===== config.mk =====
export PLATFORM = asap7
export DESIGN_NAME = alu_exec_unit_flat
export DESIGN_NICKNAME = d
export VERILOG_FILES = /design/src/rtl/alu_exec_unit_pkg.sv /design/src/rtl/alu_exec_unit_if.sv /design/src/rtl/alu_iter_shifter.sv /design/src/rtl/alu_exec_unit.sv /design/src/flat_wrapper.sv
export SDC_FILE = /design/constraint.sdc
export NUM_CORES = 1
export LEC_CHECK = 0
export ABC_AREA = 1
export BUFFER_PORTS_ARGS = -buffer_cell BUFx2_ASAP7_75t_R
export CAP_MARGIN = 20
export CORE_MARGIN = 3
export CORE_UTILIZATION = 40
export CORNER = BC
export CTS_CLUSTER_DIAMETER = 50
export CTS_CLUSTER_SIZE = 14
export DETAILED_ROUTE_END_ITERATION = 6
export PLACE_DENSITY = 0.59
export SYNTH_ARGS = -nofsm -noshare
export SYNTH_HDL_FRONTEND = slang
export SYNTH_HIERARCHICAL = 1
export SYNTH_MINIMUM_KEEP_SIZE = 0
export SYNTH_SLANG_ARGS = --single-unit

===== constraint.sdc =====
# times in ps, capacitances in fF
create_clock -name clk -period 817 [get_ports clk]
set_input_delay 245.1 -clock clk [delete_from_list [all_inputs] [get_ports clk]]
set_output_delay 245.1 -clock clk [all_outputs]
set_load 0.5 [all_outputs]

===== src/rtl/alu_exec_unit_pkg.sv =====
// -----------------------------------------------------------------------------
// alu_exec_unit_pkg
//   Shared definitions for the EX-stage execute unit and the ALU control
//   decoder that feeds it:
//     - 4-bit ALU control op codes (ALU_*)
//     - FSM state encoding of the execute unit
//     - shift direction encoding used by the iterative shifter
//     - default datapath width
//     - is_shift_op(): true for the op codes routed to the iterative shifter
// -----------------------------------------------------------------------------
package alu_exec_unit_pkg;

  localparam int XLEN_DEFAULT = 64;

  // Op codes produced by the ALU control decoder.
  localparam logic [3:0] ALU_AND  = 4'b0000;
  localparam logic [3:0] ALU_OR   = 4'b0001;
  localparam logic [3:0] ALU_ADD  = 4'b0010;
  localparam logic [3:0] ALU_SUB  = 4'b0110;
  localparam logic [3:0] ALU_SLT  = 4'b0111;
  localparam logic [3:0] ALU_XOR  = 4'b1000;
  localparam logic [3:0] ALU_SLL  = 4'b1001;
  localparam logic [3:0] ALU_SRL  = 4'b1010;
  localparam logic [3:0] ALU_SRA  = 4'b1011;
  localparam logic [3:0] ALU_SLTU = 4'b1100;
  localparam logic [3:0] ALU_NOP  = 4'b1111;

  // Execute unit control states.
  typedef enum logic [1:0] {
    IDLE  = 2'd0,
    SHIFT = 2'd1,
    DONE  = 2'd2
  } alu_state_e;

  typedef enum logic {
    SH_LEFT  = 1'b0,
    SH_RIGHT = 1'b1
  } shift_dir_e;

  function automatic logic is_shift_op(input logic [3:0] code);
    return (code == ALU_SLL) || (code == ALU_SRL) || (code == ALU_SRA);
  endfunction

endpackage


===== src/rtl/alu_exec_unit_if.sv =====
// -----------------------------------------------------------------------------
// alu_exec_unit_if
//   Handshake bundle between the pipeline and the execute unit.
//     Request side : in_valid, in_ready, alu_control, op_a, op_b
//     Response side: out_valid, out_ready, result, zero, busy
//   master modport: the pipeline stage issuing ops and consuming results.
//   slave  modport: the execute unit itself.
// -----------------------------------------------------------------------------
interface alu_exec_unit_if
  import alu_exec_unit_pkg::*;
#(
  parameter int XLEN = XLEN_DEFAULT
);

  logic            in_valid;
  logic            in_ready;
  logic [3:0]      alu_control;
  logic [XLEN-1:0] op_a;
  logic [XLEN-1:0] op_b;
  logic            out_valid;
  logic            out_ready;
  logic [XLEN-1:0] result;
  logic            zero;
  logic            busy;

  modport master (
    output in_valid, alu_control, op_a, op_b, out_ready,
    input  in_ready, out_valid, result, zero, busy
  );

  modport slave (
    input  in_valid, alu_control, op_a, op_b, out_ready,
    output in_ready, out_valid, result, zero, busy
  );

endinterface


===== src/rtl/alu_iter_shifter.sv =====
// -----------------------------------------------------------------------------
// alu_iter_shifter
//   Iterative shifter: moves the working value by at most SHIFT_STEP bit
//   positions per enabled cycle until the remaining count is exhausted.
//   Ports:
//     clk, reset   : clock, synchronous active-high reset (clears all state)
//     load         : capture din / shamt / direction / fill bit
//     step_en      : perform one step this cycle
//     dir, arith   : shift direction; arith selects sign fill for right shifts
//     din, shamt   : shift source and amount (0..63)
//     value_next   : working value after the current step (valid with done)
//     done         : step_en and this step consumes the last remaining bits
// -----------------------------------------------------------------------------
module alu_iter_shifter
  import alu_exec_unit_pkg::*;
#(
  parameter int XLEN       = XLEN_DEFAULT,
  parameter int SHIFT_STEP = 1
) (
  input  logic            clk,
  input  logic            reset,
  input  logic            load,
  input  logic            step_en,
  input  shift_dir_e      dir,
  input  logic            arith,
  input  logic [XLEN-1:0] din,
  input  logic [5:0]      shamt,
  output logic [XLEN-1:0] value_next,
  output logic            done
);

  // Number of binary stages needed to shift by any amount 0..SHIFT_STEP.
  localparam int SW = $clog2(SHIFT_STEP) + 1;

  logic [XLEN-1:0] work_q, work_d;
  logic [5:0]      rem_q, rem_d;
  logic            fill_q, fill_d;
  shift_dir_e      dir_q, dir_d;
  logic [SW-1:0]   step_amt;

  // min(remaining, SHIFT_STEP); the short final step only happens when
  // remaining < SHIFT_STEP, so it fits in SW-1 bits.
  always_comb begin
    step_amt = SW'(SHIFT_STEP);
    if (rem_q < 6'(SHIFT_STEP)) begin
      step_amt = rem_q[SW-1:0];
    end
  end

  // Small log-stage shifter limited to SHIFT_STEP instead of a full barrel.
  for (genvar gi = 0; gi < SW; gi++) begin : g_stage
    localparam int K = 1 << gi;
    logic [XLEN-1:0] src;
    logic [XLEN-1:0] shifted;
    logic [XLEN-1:0] out;

    if (gi == 0) begin : g_first
      assign src = work_q;
    end else begin : g_rest
      assign src = g_stage[gi-1].out;
    end

    assign shifted = (dir_q == SH_LEFT) ? (src << K)
                                        : {{K{fill_q}}, src[XLEN-1:K]};
    assign out     = step_amt[gi] ? shifted : src;
  end

  assign value_next = g_stage[SW-1].out;
  assign done       = step_en && (rem_q <= 6'(SHIFT_STEP));

  always_comb begin
    work_d = work_q;
    rem_d  = rem_q;
    fill_d = fill_q;
    dir_d  = dir_q;
    if (load) begin
      work_d = din;
      rem_d  = shamt;
      // SRA fill comes from the original operand sign, captured once.
      fill_d = arith & din[XLEN-1];
      dir_d  = dir;
    end else if (step_en) begin
      work_d = value_next;
      rem_d  = rem_q - 6'(step_amt);
    end
  end

  always_ff @(posedge clk) begin
    if (reset) begin
      work_q <= '0;
      rem_q  <= '0;
      fill_q <= 1'b0;
      dir_q  <= SH_LEFT;
    end else begin
      work_q <= work_d;
      rem_q  <= rem_d;
      fill_q <= fill_d;
      dir_q  <= dir_d;
    end
  end

endmodule


===== src/rtl/alu_exec_unit.sv =====
// -----------------------------------------------------------------------------
// alu_exec_unit
//   EX-stage execute unit. Single-cycle AND/OR/ADD/SUB/SLT/SLTU/XOR/NOP,
//   iterative SLL/SRL/SRA through alu_iter_shifter. Result and zero flag are
//   registered and held until the consumer takes them.
//   Ports:
//     clk    : clock, rising edge
//     reset  : synchronous, active-high
//     bus    : alu_exec_unit_if.slave
//              in_valid/in_ready/alu_control/op_a/op_b  request handshake
//              out_valid/out_ready/result/zero          response handshake
//              busy                                     shift in progress
//   Parameters:
//     XLEN       : operand/result width
//     SHIFT_STEP : max bits shifted per cycle (1, 2, 4, 8, 16 or 32)
// -----------------------------------------------------------------------------
module alu_exec_unit
  import alu_exec_unit_pkg::*;
#(
  parameter int XLEN       = XLEN_DEFAULT,
  parameter int SHIFT_STEP = 1
) (
  input  logic            clk,
  input  logic            reset,
  alu_exec_unit_if.slave  bus
);

  alu_state_e      state_q, state_d;
  logic [XLEN-1:0] result_q, result_d;
  logic            zero_q, zero_d;
  logic            out_valid_q, out_valid_d;
  logic            busy_q, busy_d;
  logic            in_ready_q, in_ready_d;

  logic [XLEN-1:0] alu_out;
  logic            accept;
  logic            sh_load;
  logic            sh_step;
  logic            sh_done;
  logic [XLEN-1:0] sh_value;
  shift_dir_e      sh_dir;
  logic            sh_arith;

  assign accept = bus.in_valid && in_ready_q;

  // Single-cycle datapath; undefined codes fall through to 0 like NOP.
  always_comb begin
    alu_out = '0;
    unique case (bus.alu_control)
      ALU_AND:  alu_out = bus.op_a & bus.op_b;
      ALU_OR:   alu_out = bus.op_a | bus.op_b;
      ALU_ADD:  alu_out = bus.op_a + bus.op_b;
      ALU_SUB:  alu_out = bus.op_a - bus.op_b;
      ALU_SLT:  alu_out = XLEN'($signed(bus.op_a) < $signed(bus.op_b));
      ALU_XOR:  alu_out = bus.op_a ^ bus.op_b;
      ALU_SLTU: alu_out = XLEN'(bus.op_a < bus.op_b);
      default:  alu_out = '0;
    endcase
  end

  assign sh_dir   = (bus.alu_control == ALU_SLL) ? SH_LEFT : SH_RIGHT;
  assign sh_arith = (bus.alu_control == ALU_SRA);
  assign sh_step  = (state_q == SHIFT);

  alu_iter_shifter #(
    .XLEN       (XLEN),
    .SHIFT_STEP (SHIFT_STEP)
  ) u_shifter (
    .clk        (clk),
    .reset      (reset),
    .load       (sh_load),
    .step_en    (sh_step),
    .dir        (sh_dir),
    .arith      (sh_arith),
    .din        (bus.op_a),
    .shamt      (bus.op_b[5:0]),
    .value_next (sh_value),
    .done       (sh_done)
  );

  always_comb begin
    state_d  = state_q;
    result_d = result_q;
    sh_load  = 1'b0;
    unique case (state_q)
      IDLE: begin
        if (accept) begin
          if (is_shift_op(bus.alu_control)) begin
            sh_load = 1'b1;
            if (bus.op_b[5:0] == 6'd0) begin
              result_d = bus.op_a;
              state_d  = DONE;
            end else begin
              state_d  = SHIFT;
            end
          end else begin
            result_d = alu_out;
            state_d  = DONE;
          end
        end
      end
      SHIFT: begin
        if (sh_done) begin
          result_d = sh_value;
          state_d  = DONE;
        end
      end
      DONE: begin
        // No bypass: the freed slot is only offered from the next cycle on.
        if (bus.out_ready) begin
          state_d = IDLE;
        end
      end
      default: begin
        state_d = IDLE;
      end
    endcase
    // Handshake outputs are registered decodes of the next state.
    zero_d      = (result_d == '0);
    out_valid_d = (state_d == DONE);
    busy_d      = (state_d == SHIFT);
    in_ready_d  = (state_d == IDLE);
  end

  always_ff @(posedge clk) begin
    if (reset) begin
      state_q     <= IDLE;
      result_q    <= '0;
      zero_q      <= 1'b1;
      out_valid_q <= 1'b0;
      busy_q      <= 1'b0;
      in_ready_q  <= 1'b1;
    end else begin
      state_q     <= state_d;
      result_q    <= result_d;
      zero_q      <= zero_d;
      out_valid_q <= out_valid_d;
      busy_q      <= busy_d;
      in_ready_q  <= in_ready_d;
    end
  end

  assign bus.in_ready  = in_ready_q;
  assign bus.out_valid = out_valid_q;
  assign bus.result    = result_q;
  assign bus.zero      = zero_q;
  assign bus.busy      = busy_q;

endmodule


===== src/flat_wrapper.sv =====
// flat-port wrapper written by rule: the top's interface ports become plain ports
module alu_exec_unit_flat import alu_exec_unit_pkg::*;
#(
  parameter int XLEN       = XLEN_DEFAULT,
  parameter int SHIFT_STEP = 1
)
  (clk, reset, bus_in_valid, bus_alu_control, bus_op_a, bus_op_b, bus_out_ready, bus_in_ready, bus_out_valid, bus_result, bus_zero, bus_busy);
  alu_exec_unit_if #(.XLEN(XLEN)) bus_i ();
  input  logic clk;
  input  logic reset;
  input wire logic [$bits(bus_i.in_valid)-1:0] bus_in_valid;
  input wire logic [$bits(bus_i.alu_control)-1:0] bus_alu_control;
  input wire logic [$bits(bus_i.op_a)-1:0] bus_op_a;
  input wire logic [$bits(bus_i.op_b)-1:0] bus_op_b;
  input wire logic [$bits(bus_i.out_ready)-1:0] bus_out_ready;
  output wire logic [$bits(bus_i.in_ready)-1:0] bus_in_ready;
  output wire logic [$bits(bus_i.out_valid)-1:0] bus_out_valid;
  output wire logic [$bits(bus_i.result)-1:0] bus_result;
  output wire logic [$bits(bus_i.zero)-1:0] bus_zero;
  output wire logic [$bits(bus_i.busy)-1:0] bus_busy;
  assign bus_i.in_valid = bus_in_valid;
  assign bus_i.alu_control = bus_alu_control;
  assign bus_i.op_a = bus_op_a;
  assign bus_i.op_b = bus_op_b;
  assign bus_i.out_ready = bus_out_ready;
  assign bus_in_ready = bus_i.in_ready;
  assign bus_out_valid = bus_i.out_valid;
  assign bus_result = bus_i.result;
  assign bus_zero = bus_i.zero;
  assign bus_busy = bus_i.busy;
  alu_exec_unit #(.XLEN(XLEN), .SHIFT_STEP(SHIFT_STEP)) u_core (.clk(clk), .reset(reset), .bus(bus_i));
endmodule

Word-level counts from Yosys, hierarchy flattened

Cells that the tools add are included.

$add $sub $neg: 3
Magnitude comparators: 4
Eq/ne operators: 13
Multiplexer cells: 23
Bitwise operators: 4
Reduce and logical (&&, ||, !) cells: 10

Operators with widths:

| cell                                                                          | number |
|---|---|
| 64-bit 2-to-1 mux                                                             | 8 |
| 64-bit one-hot mux with 7 select lines                                        | 1 |
| 64-bit less-than comparator                                                   | 2 |
| 64-bit one-hot mux with 2 select lines                                        | 1 |
| 64-bit adder                                                                  | 1 |
| 64-bit AND                                                                    | 1 |
| 64-bit logical NOT                                                            | 1 |
| 64-bit bitwise OR                                                             | 1 |
| 64-bit subtractor                                                             | 1 |
| 64-bit bitwise XOR                                                            | 1 |
| 4-bit == test (second input constant)                                         | 5 |
| 6-bit 2-to-1 mux                                                              | 2 |
| 2-bit 2-to-1 mux                                                              | 5 |
| 4-bit by 3-bit == test with 1-bit output (second input constant)              | 2 |
| 6-bit by 1-bit <= comparator with 1-bit output (second input constant)        | 1 |
| 6-bit logical NOT                                                             | 1 |
| 6-bit by 1-bit less-than comparator with 1-bit output (second input constant) | 1 |
| 2-bit one-hot mux with 3 select lines                                         | 1 |
| 6-bit by 1-bit subtractor with 6-bit output                                   | 1 |
| 1-bit 2-to-1 mux                                                              | 5 |
| 2-bit by 1-bit == test with 1-bit output (second input constant)              | 2 |
| 2-bit == test (second input constant)                                         | 2 |
| 4-bit by 1-bit == test with 1-bit output (second input constant)              | 1 |
| 4-bit by 2-bit == test with 1-bit output (second input constant)              | 1 |
| other kinds (6)                                                               | 9 |

Flip-flop bits (word level): 142
Output and inout bits: 68
Word-level logic and storage cells: 67

Depth between registers and ports, before layout

Gate-level depths: netlist (run 1).

Depth in word-level cells: 7
Depth in mapped cells: 22

Cells and area by module

The synthesis (run 1) kept the hierarchy.

Modules (own cells, without submodules):

| module           | instances | cells an instance | area each (µm²) | sequential area each (µm²) |
|---|---|---|---|---|
| alu_exec_unit    | 1         | 3269              | 336.463         | 19.829 |
| alu_iter_shifter | 1         | 780               | 93.385          | 20.995 |

Least setup slack after synthesis (run 1)

No wires, ideal clock.

Path kind: input port to flip-flop
From: input port bus_op_a[10]
To: register u_core.zero_q, in the netlist u_core/bus.zero
Arrival time: 503.4 ps
Slack: 302.4 ps
Stages on the path: 17
Path buffers: 1
Cell sequence: BUFx3 -> XNOR2x2 -> NOR2x1 -> NAND2x1 -> NOR2x1 -> AOI21x1 -> NOR2x1 -> NOR2x1 -> XOR2x2 -> OAI21x1 -> NOR2x1 -> OAI21x1 -> NOR3x1 -> NAND2x1 -> NOR2x1 -> NAND2x1 -> OAI21x1

Word-level cells in the longest chain between the ends: 6
Elaborated cells between the ends (all ways): 13
Classes of those cells: add/sub: 2; order compare: 2; mux: 5; bitwise: 3; reduce/logical: 1

RTL lines:

| element                                    | line                 | text |
|---|---|---|
| start, declared                            | flat_wrapper.sv:13   | `input wire logic [$bits(bus_i.op_a)-1:0] bus_op_a;` |
| 64-bit subtractor (tied with other cells)  | alu_exec_unit.sv:53  | `ALU_SUB: alu_out = bus.op_a - bus.op_b;` |
| 64-bit one-hot mux with 7 select lines     | alu_exec_unit.sv:49  | `unique case (bus.alu_control)` |
| 64-bit 2-to-1 mux (*)                      | alu_exec_unit.sv:88  | `if (is_shift_op(bus.alu_control)) begin` |
| 64-bit 2-to-1 mux (*)                      | alu_exec_unit.sv:87  | `if (accept) begin` |
| 64-bit one-hot mux with 2 select lines (*) | alu_exec_unit.sv:85  | `unique case (state_q)` |
| 64-bit logical NOT (*)                     | alu_exec_unit.sv:119 | `zero_d = (result_d == '0);` |
| end signal, assigned                       | alu_exec_unit.sv:136 | `zero_q <= zero_d;` |
| end, declared                              | alu_exec_unit.sv:30  | `logic zero_q, zero_d;` |

Mark *: on every way between the ends. The rest lies on a longest branch, timed or not.
A chain may end at the register's enable or synchronous reset.

Worst setup path in the final report (run 1)

From: input port bus_alu_control[1]
To: register u_core.zero_q, in the netlist u_core/bus.zero

Word-level cells in the longest chain between the ends: 7
Elaborated cells between the ends (all ways): 17
Classes of those cells: eq/ne: 9; mux: 4; reduce/logical: 4

RTL lines:

| element                                                                                        | line                 | text |
|---|---|---|
| start, declared                                                                                | flat_wrapper.sv:12   | `input wire logic [$bits(bus_i.alu_control)-1:0] bus_alu_control;` |
| parallel branches: the longest is 3 deep, another holds 64-bit one-hot mux with 7 select lines | n/a                  |  |
| 64-bit 2-to-1 mux (*)                                                                          | alu_exec_unit.sv:88  |  |
| 64-bit 2-to-1 mux (*)                                                                          | alu_exec_unit.sv:87  |  |
| 64-bit one-hot mux with 2 select lines (*)                                                     | alu_exec_unit.sv:85  |  |
| 64-bit logical NOT (*)                                                                         | alu_exec_unit.sv:119 |  |

Every way passes the cells marked *.

==> results.md, run 1 <==
* CTS Buffer Depth at 2
* CTS tree: built
* Pin slew with the least headroom to its limit at 231.0 ps
* Die Height at 38.78 µm
* Max-Cap Viols at 0
* M4 wire len at 2732 µm
* Crit path max fanout at 30
* DR vias/cell at 8.718
* Row cnt at 120
* Placed Area at 435.7 µm²
* Initial Util at 40.54%
* TritonRoute pass-1 iters at 7
* Design area at 442.8 µm²
* Synth warn at 34
* Grt ovf at 0
* H-Tree Depth at 4
* Core Footprint at 1060 µm²
* Setup crit start kind: input pin
* Largest net degree at the start of global routing at 77
* Fillers at 5840
* Worst-skew pair later-pin latency at 71 ps
* Final nets at 4213
* Root Driver: BUFx8
* DP HPWL at between 10000 and 15000 µm
* Distinct cell type count of the synthesized netlist at 50
* PwrDens at approximately 3600 nW/µm²
* Leak Pwr at 0.2696 µW
* WP data arrival at 638 ps
* CTS Buf Count at 17
* Pins Over Slew Limit at 0
* Detail Route Antenna Nets at 0
* Syn_nets at approximately 4200
* Placer Congestion at 0.6906
* Vias in the first global route at 32077
* First-pass GRT wire length at 22050 µm
* Synth area leaders: AOI21x1 16%, OAI21x1 14%, NAND2x1 11%
* Area of the multi-input gates at 344.8 µm²
* Main synth FF type: DFFHQNx1
* Final Util at 41.76%
* Post CTS Setup Buffer Count at 0
* VDD IR max at 0.002239 V
* Worst EP required at 860 ps
* Highest Clock Rate at 1.683 GHz
* # IOs at 204
* Syn Area/Cell at 0.1062 µm²
* Post-CTS resize count at 0
* Setup TNS at 0 ps
* Die area at 1504 µm²
* Setup crit end kind: flop
* DR DRC count at 0
* Die Wd at 38.78 µm
* Crit share post-route at 72.74%
* I/O Buffers at roughly 200
* Worst-path clk slew at 10 ps
* Outcome: finished, final reports clean
* Hold Vio Cnt, Final at 0
* Inst Count DP at between 4000 and 5000
* Commonest non-fill, non-tap cell in the layout: AOI21x1
* Max_slew headroom at 27.81%
* DRT M2 WL at around 5800 µm
* Ys async rst share at 0%
* Min Hold Slack at 51.36 ps
* Final wirelength at roughly 16000 µm
* Total Routing Usage GR at between 10 and 15%
* Final Critical Period at 594.3 ps
* Hold Buf Count CTS at 0
* Final Skew at 18.32 ps
* Sequential fraction of the synthesis area at 9.497%
* Synth area leader: AOI21x1
* Top-area cell type share of the netlist area at 15.82%
* Top routing layer in use: M6
* Commonest non-fill, non-tap cells in the layout: 583 x AOI21x1, 533 x NAND2x1, 522 x NOR2x1
* P&R area growth vs syn at 3.002%
* Finished Layout Cells at 4389
* Vias after detailed routing at about 38000
* FF+latch area at 40.87 µm²
* WL per Instance at 3.683 µm
* Iter 0 DRT Violations at 615
* M3 WL at roughly 7000 µm
* Hold Crit Class: reg2reg
* WS Path Type: in2reg
* Total inserted antenna cells at 0
* Syn Std Cell Area at 429.8 µm²
* Setup-failing EPs final at 0
* Setup repair after global routing missed its margin: false
* Cells after synthesis at 4049
* Seq cells post-synth at 140
* Clock Sinks at 140
* Ratio of cells with drive above 1 in the final layout at 20.40%
==> metal layers <==
layer / track usage, % / vias up
M1: - / 13499
M2: 27.96 / 21279
M3: 22.39 / 3156
M4: 6.604 / 317
M7: 0 / -
M5: 3.082 / 14
M6: 0.1917 / 0
==> Yosys cell counts (4+ instances only) <==
| library cell | n |
|---|---|
| XOR2x2 | 96 |
| NAND2x2 | 28 |
| AOI22x1 | 119 |
| BUFx6f | 20 |
| BUFx4f | 17 |
| NAND3x1 | 33 |
| OA22x2 | 8 |
| OAI21x1 | 499 |
| NOR2x1 | 524 |
| NOR2x2 | 48 |
| DFFHQNx1 | 140 |
| INVx2 | 24 |
| AOI221x1 | 10 |
| AO221x1 | 13 |
| AO22x1 | 14 |
| OR4x1 | 15 |
| NOR3x1 | 25 |
| BUFx5 | 4 |
| BUFx12f | 6 |
| AOI21x1 | 583 |
| OA21x2 | 108 |
| AND3x1 | 29 |
| AND2x2 | 134 |
| MAJx2 | 4 |
| AND4x1 | 6 |
| BUFx2 | 120 |
| AO21x1 | 160 |
| BUFx3 | 55 |
| OA221x2 | 5 |
| OA211x2 | 22 |
| INVx1 | 498 |
| OAI22x1 | 13 |
| AOI211x1 | 8 |
| AO32x1 | 28 |
| OR2x2 | 21 |
| XNOR2x2 | 58 |
| NAND2x1 | 534 |
==> layout make-up <==
class | count | area share [%]
flip-flops and latches | 140 | 9.230
multi-input cells | 3160 | 77.87
inverters | 523 | 5.259
clock buffers | 24 | 1.380
well taps | 301 | 1.982
repair buffers | 233 | 4.123
clock inverters | 8 | 0.1581
==> logic make-up after synthesis <==
| group | after synthesis | synth area share [%] |
|---|---|---|
| AOI/OAI and AO/OA | 1592 | 43.32 |
| xor gates and xnor gates | 156 | 5.827 |
| adders and majority gates | 6 | 0.2171 |
| buffers and inverters | 749 | 10.35 |
| DFF | 140 | 9.497 |
| and+or+nand+nor | 1406 | 30.80 |
==> report_power, final <==
| group | internal [µW] | switching, µW |
|---|---|---|
| clock network | 217 | 133 |
| logic | 316 | 630 |
| registers | 290 | 13.7 |
| total | 824 | 777 |
==> worst max-delay path, stage by stage <==
cell	delay [ps]
BUFx2	17
NOR2x1	18
INVx1	13
NOR2x1	9
BUFx3	30
INVx1	92
BUFx6f	34
OA211x2	27
OA21x2	17
OAI21x1	9
AOI21x1	12
NAND2x1	9
AOI21x1	14
NAND2x1	9
NOR2x1	10
NAND2x1	11
NOR2x1	10
NAND2x1	9
OAI21x1	9
==> state kept, by name (all words and copies together) (netlist names) <==
name / flops
u_core/bus.result: 64
u_core/u_shifter/g_stage.src: 64
u_core/u_shifter/rem_q: 6
u_core/state_q: 2
u_core/bus.in_ready: 1
u_core/bus.zero: 1
u_core/u_shifter/dir_q: 1
u_core/u_shifter/fill_q: 1
==> final timing paths <==
kind                                       startpoint                             endpoint  slack [ps]  cells after the start
hold reg to reg   u_core/u_shifter/g_stage[0].src[63]  u_core/u_shifter/g_stage[0].src[63]          51                      2
hold / removal    u_core/u_shifter/g_stage[0].src[63]  u_core/u_shifter/g_stage[0].src[63]          51                      2
setup / recovery                   bus_alu_control[1]                      u_core/bus.zero         223                     19
setup reg to reg                    u_core/state_q[1]                      u_core/bus.zero         296                     15
==> through the flow <==
stage	worst slack, ps	total power [µW]
final	222.7	1601
after global routing	227.8	1638
after CTS	242.5	1589
after detailed placement	183.1	1238
after global placement	185.7	1236
after floorplan	302.4	1091
Power figures use the tool's default switching activity.
==> run 2: changes to the inputs <==
- PLACE_DENSITY: 0.59 -> 0.61
- clock period: 817 -> 490 ps (I/O delays scaled with it)
==> results.md, run 2 (synthesized netlist as in run 1, its figures left out) <==
* Worst EP required at 542 ps (was 860 ps)
* Design area at 457.4 µm² (was 442.8 µm²)
* Vias after detailed routing at 39033 (was 38265)
* Setup-failing EPs final at 0 (unchanged)
* Largest net degree at the start of global routing at 54 (was 77)
* Crit path max fanout at 5 (was 30)
* Commonest non-fill, non-tap cells in the layout: 583 x AOI21x1, 533 x NAND2x1, 522 x NOR2x1 (unchanged)
* Final Critical Period at 427.4 ps
* TritonRoute pass-1 iters at 4 (was 7)
* Row cnt at 120 (unchanged)
* Hold Crit Class: reg2reg (unchanged)
* Leak Pwr at 0.2849 µW (was 0.2696 µW)
* WS Path Type: in2reg (unchanged)
* Placed Area at 448.8 µm² (was 435.7 µm²)
* Die Height at 38.78 µm (unchanged)
* Worst-skew pair later-pin latency at 76 ps (was 71 ps)
* Die area at 1504 µm² (unchanged)
* Outcome: finished, final reports clean (unchanged)
* Fillers at 5786 (was 5840)
* Ratio of cells with drive above 1 in the final layout at 23.04% (was 20.40%)
* Total inserted antenna cells at 0 (unchanged)
* Initial Util at 40.54% (unchanged)
* Core Footprint at 1060 µm² (unchanged)
* Setup crit start kind: input pin (unchanged)
* Vias in the first global route at 32783 (was 32077)
* Max-Cap Viols at 0 (unchanged)
* R2r worst-path depth at 14 (was 15)
* Worst path most repeated cell: OAI21x1
* Highest Clock Rate at 2.340 GHz
* DR vias/cell at 8.618 (was 8.718)
* Clock Sinks at 140 (unchanged)
* CTS Buf Count at 17 (unchanged)
* Worst-path cell chain: BUFx2 -> AND2x2 -> FAx1 -> INVx1 -> NAND3x1 -> NOR3x1 -> OAI21x1 -> NAND2x1 -> AOI21x1 -> OAI21x1 -> OAI21x1 -> NOR2x1 -> OAI21x1 -> NOR2x1 -> NAND2x1 -> NOR3x1 -> NAND2x1 -> OAI21x1 (was BUFx2 -> NOR2x1 -> INVx1 -> NOR2x1 -> BUFx3 -> INVx1 -> BUFx6f -> OA211x2 -> OA21x2 -> OAI21x1 -> AOI21x1 -> NAND2x1 -> AOI21x1 -> NAND2x1 -> NOR2x1 -> NAND2x1 -> NOR2x1 -> NAND2x1 -> OAI21x1)
* Placer Congestion at 0.7098 (was 0.6906)
* Final Skew at 16.65 ps (was 18.32 ps)
* WL per Instance at 3.681 µm (was 3.683 µm)
* Final nets at 4354 (was 4213)
* Setup repair after global routing missed its margin: false (unchanged)
* Setup crit end kind: flop (unchanged)
* CTS Buffer Depth at 2 (unchanged)
* Hold Crit Depth at 2 (unchanged)
* Pwr Total at 2829 µW (was 1601 µW)
* # IOs at 204 (unchanged)
* Pin slew with the least headroom to its limit at 270.7 ps (was 231.0 ps)
* VDD IR max at 0.003631 V (was 0.002239 V)
* Post-CTS resize count at 0 (unchanged)
* P&R area growth vs syn at 6.421% (was 3.002%)
* Grt ovf at 0 (unchanged)
* Hold Buf Count CTS at 0 (unchanged)
* CP max stage delay at 34 ps (was 92 ps)
* DP HPWL at 14430 µm (was 13600 µm)
* CTS tree: built (unchanged)
* DR DRC count at 0 (unchanged)
* Iter 0 DRT Violations at 523 (was 615)
* Final Util at 43.14% (was 41.76%)
* Setup TNS at 0 ps (unchanged)
* Pins Over Slew Limit at 0 (unchanged)
* PwrDens at 6184 nW/µm² (was 3616 nW/µm²)
* Max_slew headroom at 15.41% (was 27.81%)
* Hold Vio Cnt, Final at 0 (unchanged)
* First-pass GRT wire length at 22630 µm (was 22050 µm)
* Critical Path Slowest Stage Cell: FAx1 (was INVx1)
* Total Routing Usage GR at 12.68% (was 12.29%)
* Root Driver: BUFx8 (unchanged)
* Worst-path clk slew at 10 ps (about the same)
* Crit share post-route at between 80 and 90%
* Die Wd at 38.78 µm (unchanged)
* Detail Route Antenna Nets at 0 (unchanged)
* Post CTS Setup Buffer Count at 0 (unchanged)
* I/O Buffers at 203 (unchanged)
* H-Tree Depth at 4 (unchanged)
* WP data arrival at 480 ps (was 638 ps)
* Commonest non-fill, non-tap cell in the layout: AOI21x1 (unchanged)
* Final wirelength at 16670 µm (was 16160 µm)
-- run 2: worst max-delay path, delay by kind of cell --
| family | cells | cell delay, ps |
|---|---|---|
| compound gates | 6 | 92 |
| fa+ha+maj | 1 | 34 |
| buf+inv | 2 | 31 |
| simple gates | 9 | 166 |
-- run 2: final timing paths --
| check | start | endpoint | slack (ps) |
|---|---|---|---|
| max | bus_op_a[0] | u_core/bus.zero | 63 |
| min | u_core/u_shifter/g_stage[0].src[63] | u_core/u_shifter/g_stage[0].src[63] | 51 |
| max reg2reg | u_core/u_shifter/rem_q[3] | u_core/bus.zero | 87 |
| min reg2reg | u_core/u_shifter/g_stage[0].src[63] | u_core/u_shifter/g_stage[0].src[63] | 51 |
-- run 2: report_power, final --
| part | internal [µW] | switching [µW] | leakage, µW | total (µW) |
|---|---|---|---|---|
| clock | 480 | 230 | 0.00830 | 710 |
| combinational | 549 | 1070 | 0.254 | 1610 |
| sequential | 484 | 20.7 | 0.0230 | 504 |
| total | 1510 | 1320 | 0.285 | 2830 |
-- run 2: metal layers --
layer	GRT usage, %	vias to the layer above	wire length, µm
M3	23.42	3429	7320
M6	0.1837	0	43
M1	-	13781	-
M2	28.10	21461	5671
M4	7.208	342	2998
M7	0	-	0
M5	3.257	20	637
-- run 2: final cells by class --
class                      count  area [µm²]  share of cell area [%]
sequential                   140       40.87                   8.934
timing repair buffer         374       31.41                   6.865
inverter                     523       23.28                   5.090
clock buffer                  28       8.048                   1.759
tap                          301       8.777                   1.919
multi-input combinational   3160       344.8                   75.37
clock inverter                 3      0.3062                 0.06693
-- run 2: stage by stage --
stage	setup slack [ps]	std cells	hold WS, ps
after global routing	59.79	4529	52.36
after CTS	77.68	4528	50.54
after floorplan	73.46	4049	48.02
final	62.64	4529	51.23
after detailed placement	10.11	4497	50.25
after global placement	10.93	4497	49.12
==> run 3: changes to the inputs <==
- PLACE_DENSITY: 0.61 -> 0.59
- clock period: 490 -> 550 ps (I/O delays scaled with it)
==> results.md, run 3 (synthesized netlist as in run 1, its figures left out) <==
* CTS Buf Count at 17 (unchanged)
* Finished Layout Cells at 4424 (was 4529)
* Detail Route Antenna Nets at 0 (unchanged)
* Placed Area at 439.6 µm² (was 448.8 µm²)
* Gate power share at 57.8% (was 57.1%)
* Hold Vio Cnt, Final at 0 (unchanged)
* Hold Crit Class: reg2reg (unchanged)
* Switching pwr at 1151 µW (was 1316 µW)
* Core Footprint at 1060 µm² (unchanged)
* DR vias/cell at 8.666 (was 8.618)
* DRT M2 WL at 5814 µm (was 5671 µm)
* Min Hold Slack at 51.47 ps (was 51.23 ps)
* Setup-failing EPs final at 0 (unchanged)
* Final nets at 4249 (was 4354)
* Worst Hold Path EP: u_core/u_shifter/g_stage[0].src[63] (unchanged)
* Largest net degree at the start of global routing at 67 (was 54)
* Hold Crit Depth at 2 (unchanged)
* DR DRC count at 0 (unchanged)
* Total inserted antenna cells at 0 (unchanged)
* Root Driver: BUFx8 (unchanged)
* I/O Buffers at 203 (unchanged)
* Placer Congestion at 0.7067 (was 0.7098)
* Worst EP required at 596 ps (was 542 ps)
* Final wirelength at 16280 µm (was 16670 µm)
* CTS tree: built (unchanged)
* VDD IR max at 0.003571 V (was 0.003631 V)
* Max-Cap Viols at 0 (unchanged)
* Crit share post-route at between 80% and 90%
* Reg2Reg Setup Slack at 134 ps (was 87 ps)
* Worst-skew pair later-pin latency at 69 ps (was 76 ps)
* DP HPWL at 13830 µm (was 14430 µm)
* Sequential cell fraction of total power at 18.4% (was 17.8%)
* Clock Sinks at 140 (unchanged)
* Die Height at 38.78 µm (unchanged)
* Iter 0 DRT Violations at 598 (was 523)
* Int Power at 1291 µW (was 1513 µW)
* M4 wire len at 2680 µm (was 2998 µm)
* Final Skew at 9.086 ps (was 16.65 ps)
* Die Wd at 38.78 µm (unchanged)
* Commonest non-fill, non-tap cell in the layout: AOI21x1 (unchanged)
* Initial Util at 40.54% (unchanged)
* WP data arrival at 498 ps (was 480 ps)
* R2r worst-path depth at 17 (was 14)
* RR Startpoint: u_core/u_shifter/rem_q[3] (unchanged)
* First-pass GRT wire length at 22080 µm (was 22630 µm)
* Switching part of the total at 47.14% (was 46.52%)
* Grt ovf at 0 (unchanged)
* Crit path max fanout at 5 (unchanged)
* Final Util at 42.19% (was 43.14%)
* Hold Buf Count CTS at 0 (unchanged)
* P&R area growth vs syn at 4.057% (was 6.421%)
* Setup TNS at 0 ps (unchanged)
* PwrDens at 5459 nW/µm² (was 6184 nW/µm²)
* TritonRoute pass-1 iters at 4 (unchanged)
* Reg2reg end: u_core/bus.zero (unchanged)
* Row cnt at 120 (unchanged)
* # IOs at 204 (unchanged)
* Die area at 1504 µm² (unchanged)
* Vias in the first global route at 32127 (was 32783)
* M3 WL at 7055 µm (was 7320 µm)
* Setup repair after global routing missed its margin: false (unchanged)
* Setup crit start kind: input pin (unchanged)
* Pin slew with the least headroom to its limit at 249.6 ps (was 270.7 ps)
* Design area at 447.3 µm² (was 457.4 µm²)
* WL per Instance at 3.680 µm (was 3.681 µm)
* Final Critical Period at about 450 ps
* Hold path startpoint: u_core/u_shifter/g_stage[0].src[63] (unchanged)
* Post CTS Setup Buffer Count at 0 (unchanged)
* Commonest non-fill, non-tap cells in the layout: 583 x AOI21x1, 533 x NAND2x1, 522 x NOR2x1 (unchanged)
* Vias after detailed routing at 38338 (was 39033)
* Leak Pwr at 0.2751 µW (was 0.2849 µW)
* Ratio of cells with drive above 1 in the final layout at 21.08% (was 23.04%)
* Setup crit end kind: flop (unchanged)
* Outcome: finished, final reports clean (unchanged)
* Pins Over Slew Limit at 0 (unchanged)
* Max_slew headroom at 22.00% (was 15.41%)
* CTS Buffer Depth at 2 (unchanged)
* Inst Count DP at 4393 (was 4497)
* Worst-path clk slew at 10 ps (about the same)
* WS Path Type: in2reg (unchanged)
* Post-CTS resize count at 0 (unchanged)
* Highest Clock Rate at between 2 and 2.5 GHz
* H-Tree Depth at 4 (unchanged)
* Clock power share at 23.8% (was 25.1%)
* Total Routing Usage GR at 12.34% (was 12.68%)
[run 3: cell types whose count changed in the layout (fill, tap and decap cells not counted), sizes merged]
cell / previous run / this run
BUF: 402 / 294
INV: 526 / 529
[run 3: critical path: stages]
cell and delay (ps):
BUFx2 16, AND2x2 23, FAx1 32, INVx1 15, NAND3x1 30, NOR3x1 30
NOR2x1 22, NOR2x1 16, OAI21x1 13, NAND2x1 18, INVx1 12, NAND2x1 9
AOI21x1 9, NAND2x1 9, AOI21x1 14, NAND2x1 9, NOR2x1 10, NAND2x1 10
NOR2x1 9, NAND2x1 8, OAI21x1 9
[run 3: worst max path at each step]
stage / start / cells past startpoint / endpoint
final: bus_op_b[0] / 21 / u_core/bus.zero
after global routing: bus_op_b[0] / 21 / u_core/bus.zero
after floorplan: bus_op_a[10] / 17 / u_core/bus.zero
after global placement: bus_op_a[0] / 20 / u_core/bus.zero
after CTS: bus_op_a[0] / 20 / u_core/bus.zero
after detailed placement: bus_op_a[0] / 20 / u_core/bus.zero
[run 3: layout make-up]
type                            instances  area (µm²)
Fill cell                            5809       613.0
Clock inverter                          6      0.4957
Clock buffer                           25       7.232
Multi-Input combinational cell       3160       344.8
Sequential cell                       140       40.87
Inverter                              523       23.28
Tap cell                              301       8.777
Timing Repair Buffer                  269       21.87
[run 3: metal layers]
layer / vias up / share of wire (%) / global-route usage, %
M7: - / 0 / 0
M6: 0 / 0.074 / 0
M5: 10 / 4.4 / 3.604
M4: 334 / 16 / 6.273
M3: 3191 / 43 / 22.55
M2: 21231 / 36 / 27.99
M1: 13572 / - / -
[run 3: per-stage QoR]
step	power, µW	setup WS, ps
2_1_floorplan	1621	115.5
3_3_place_gp	1843	38.86
3_5_place_dp	1844	40.18
4_1_cts	2422	106.3
5_1_grt	2495	93.25
6_report	2442	98.04
[run 3: power by group through the flow]
stage	Clock (µW)	Combinational [µW]	Sequential [µW]
3_3_place_gp	0	1380	460
2_1_floorplan	0	1160	457
5_1_grt	597	1450	450
6_report	581	1410	449
4_1_cts	586	1390	449
3_5_place_dp	0	1380	461
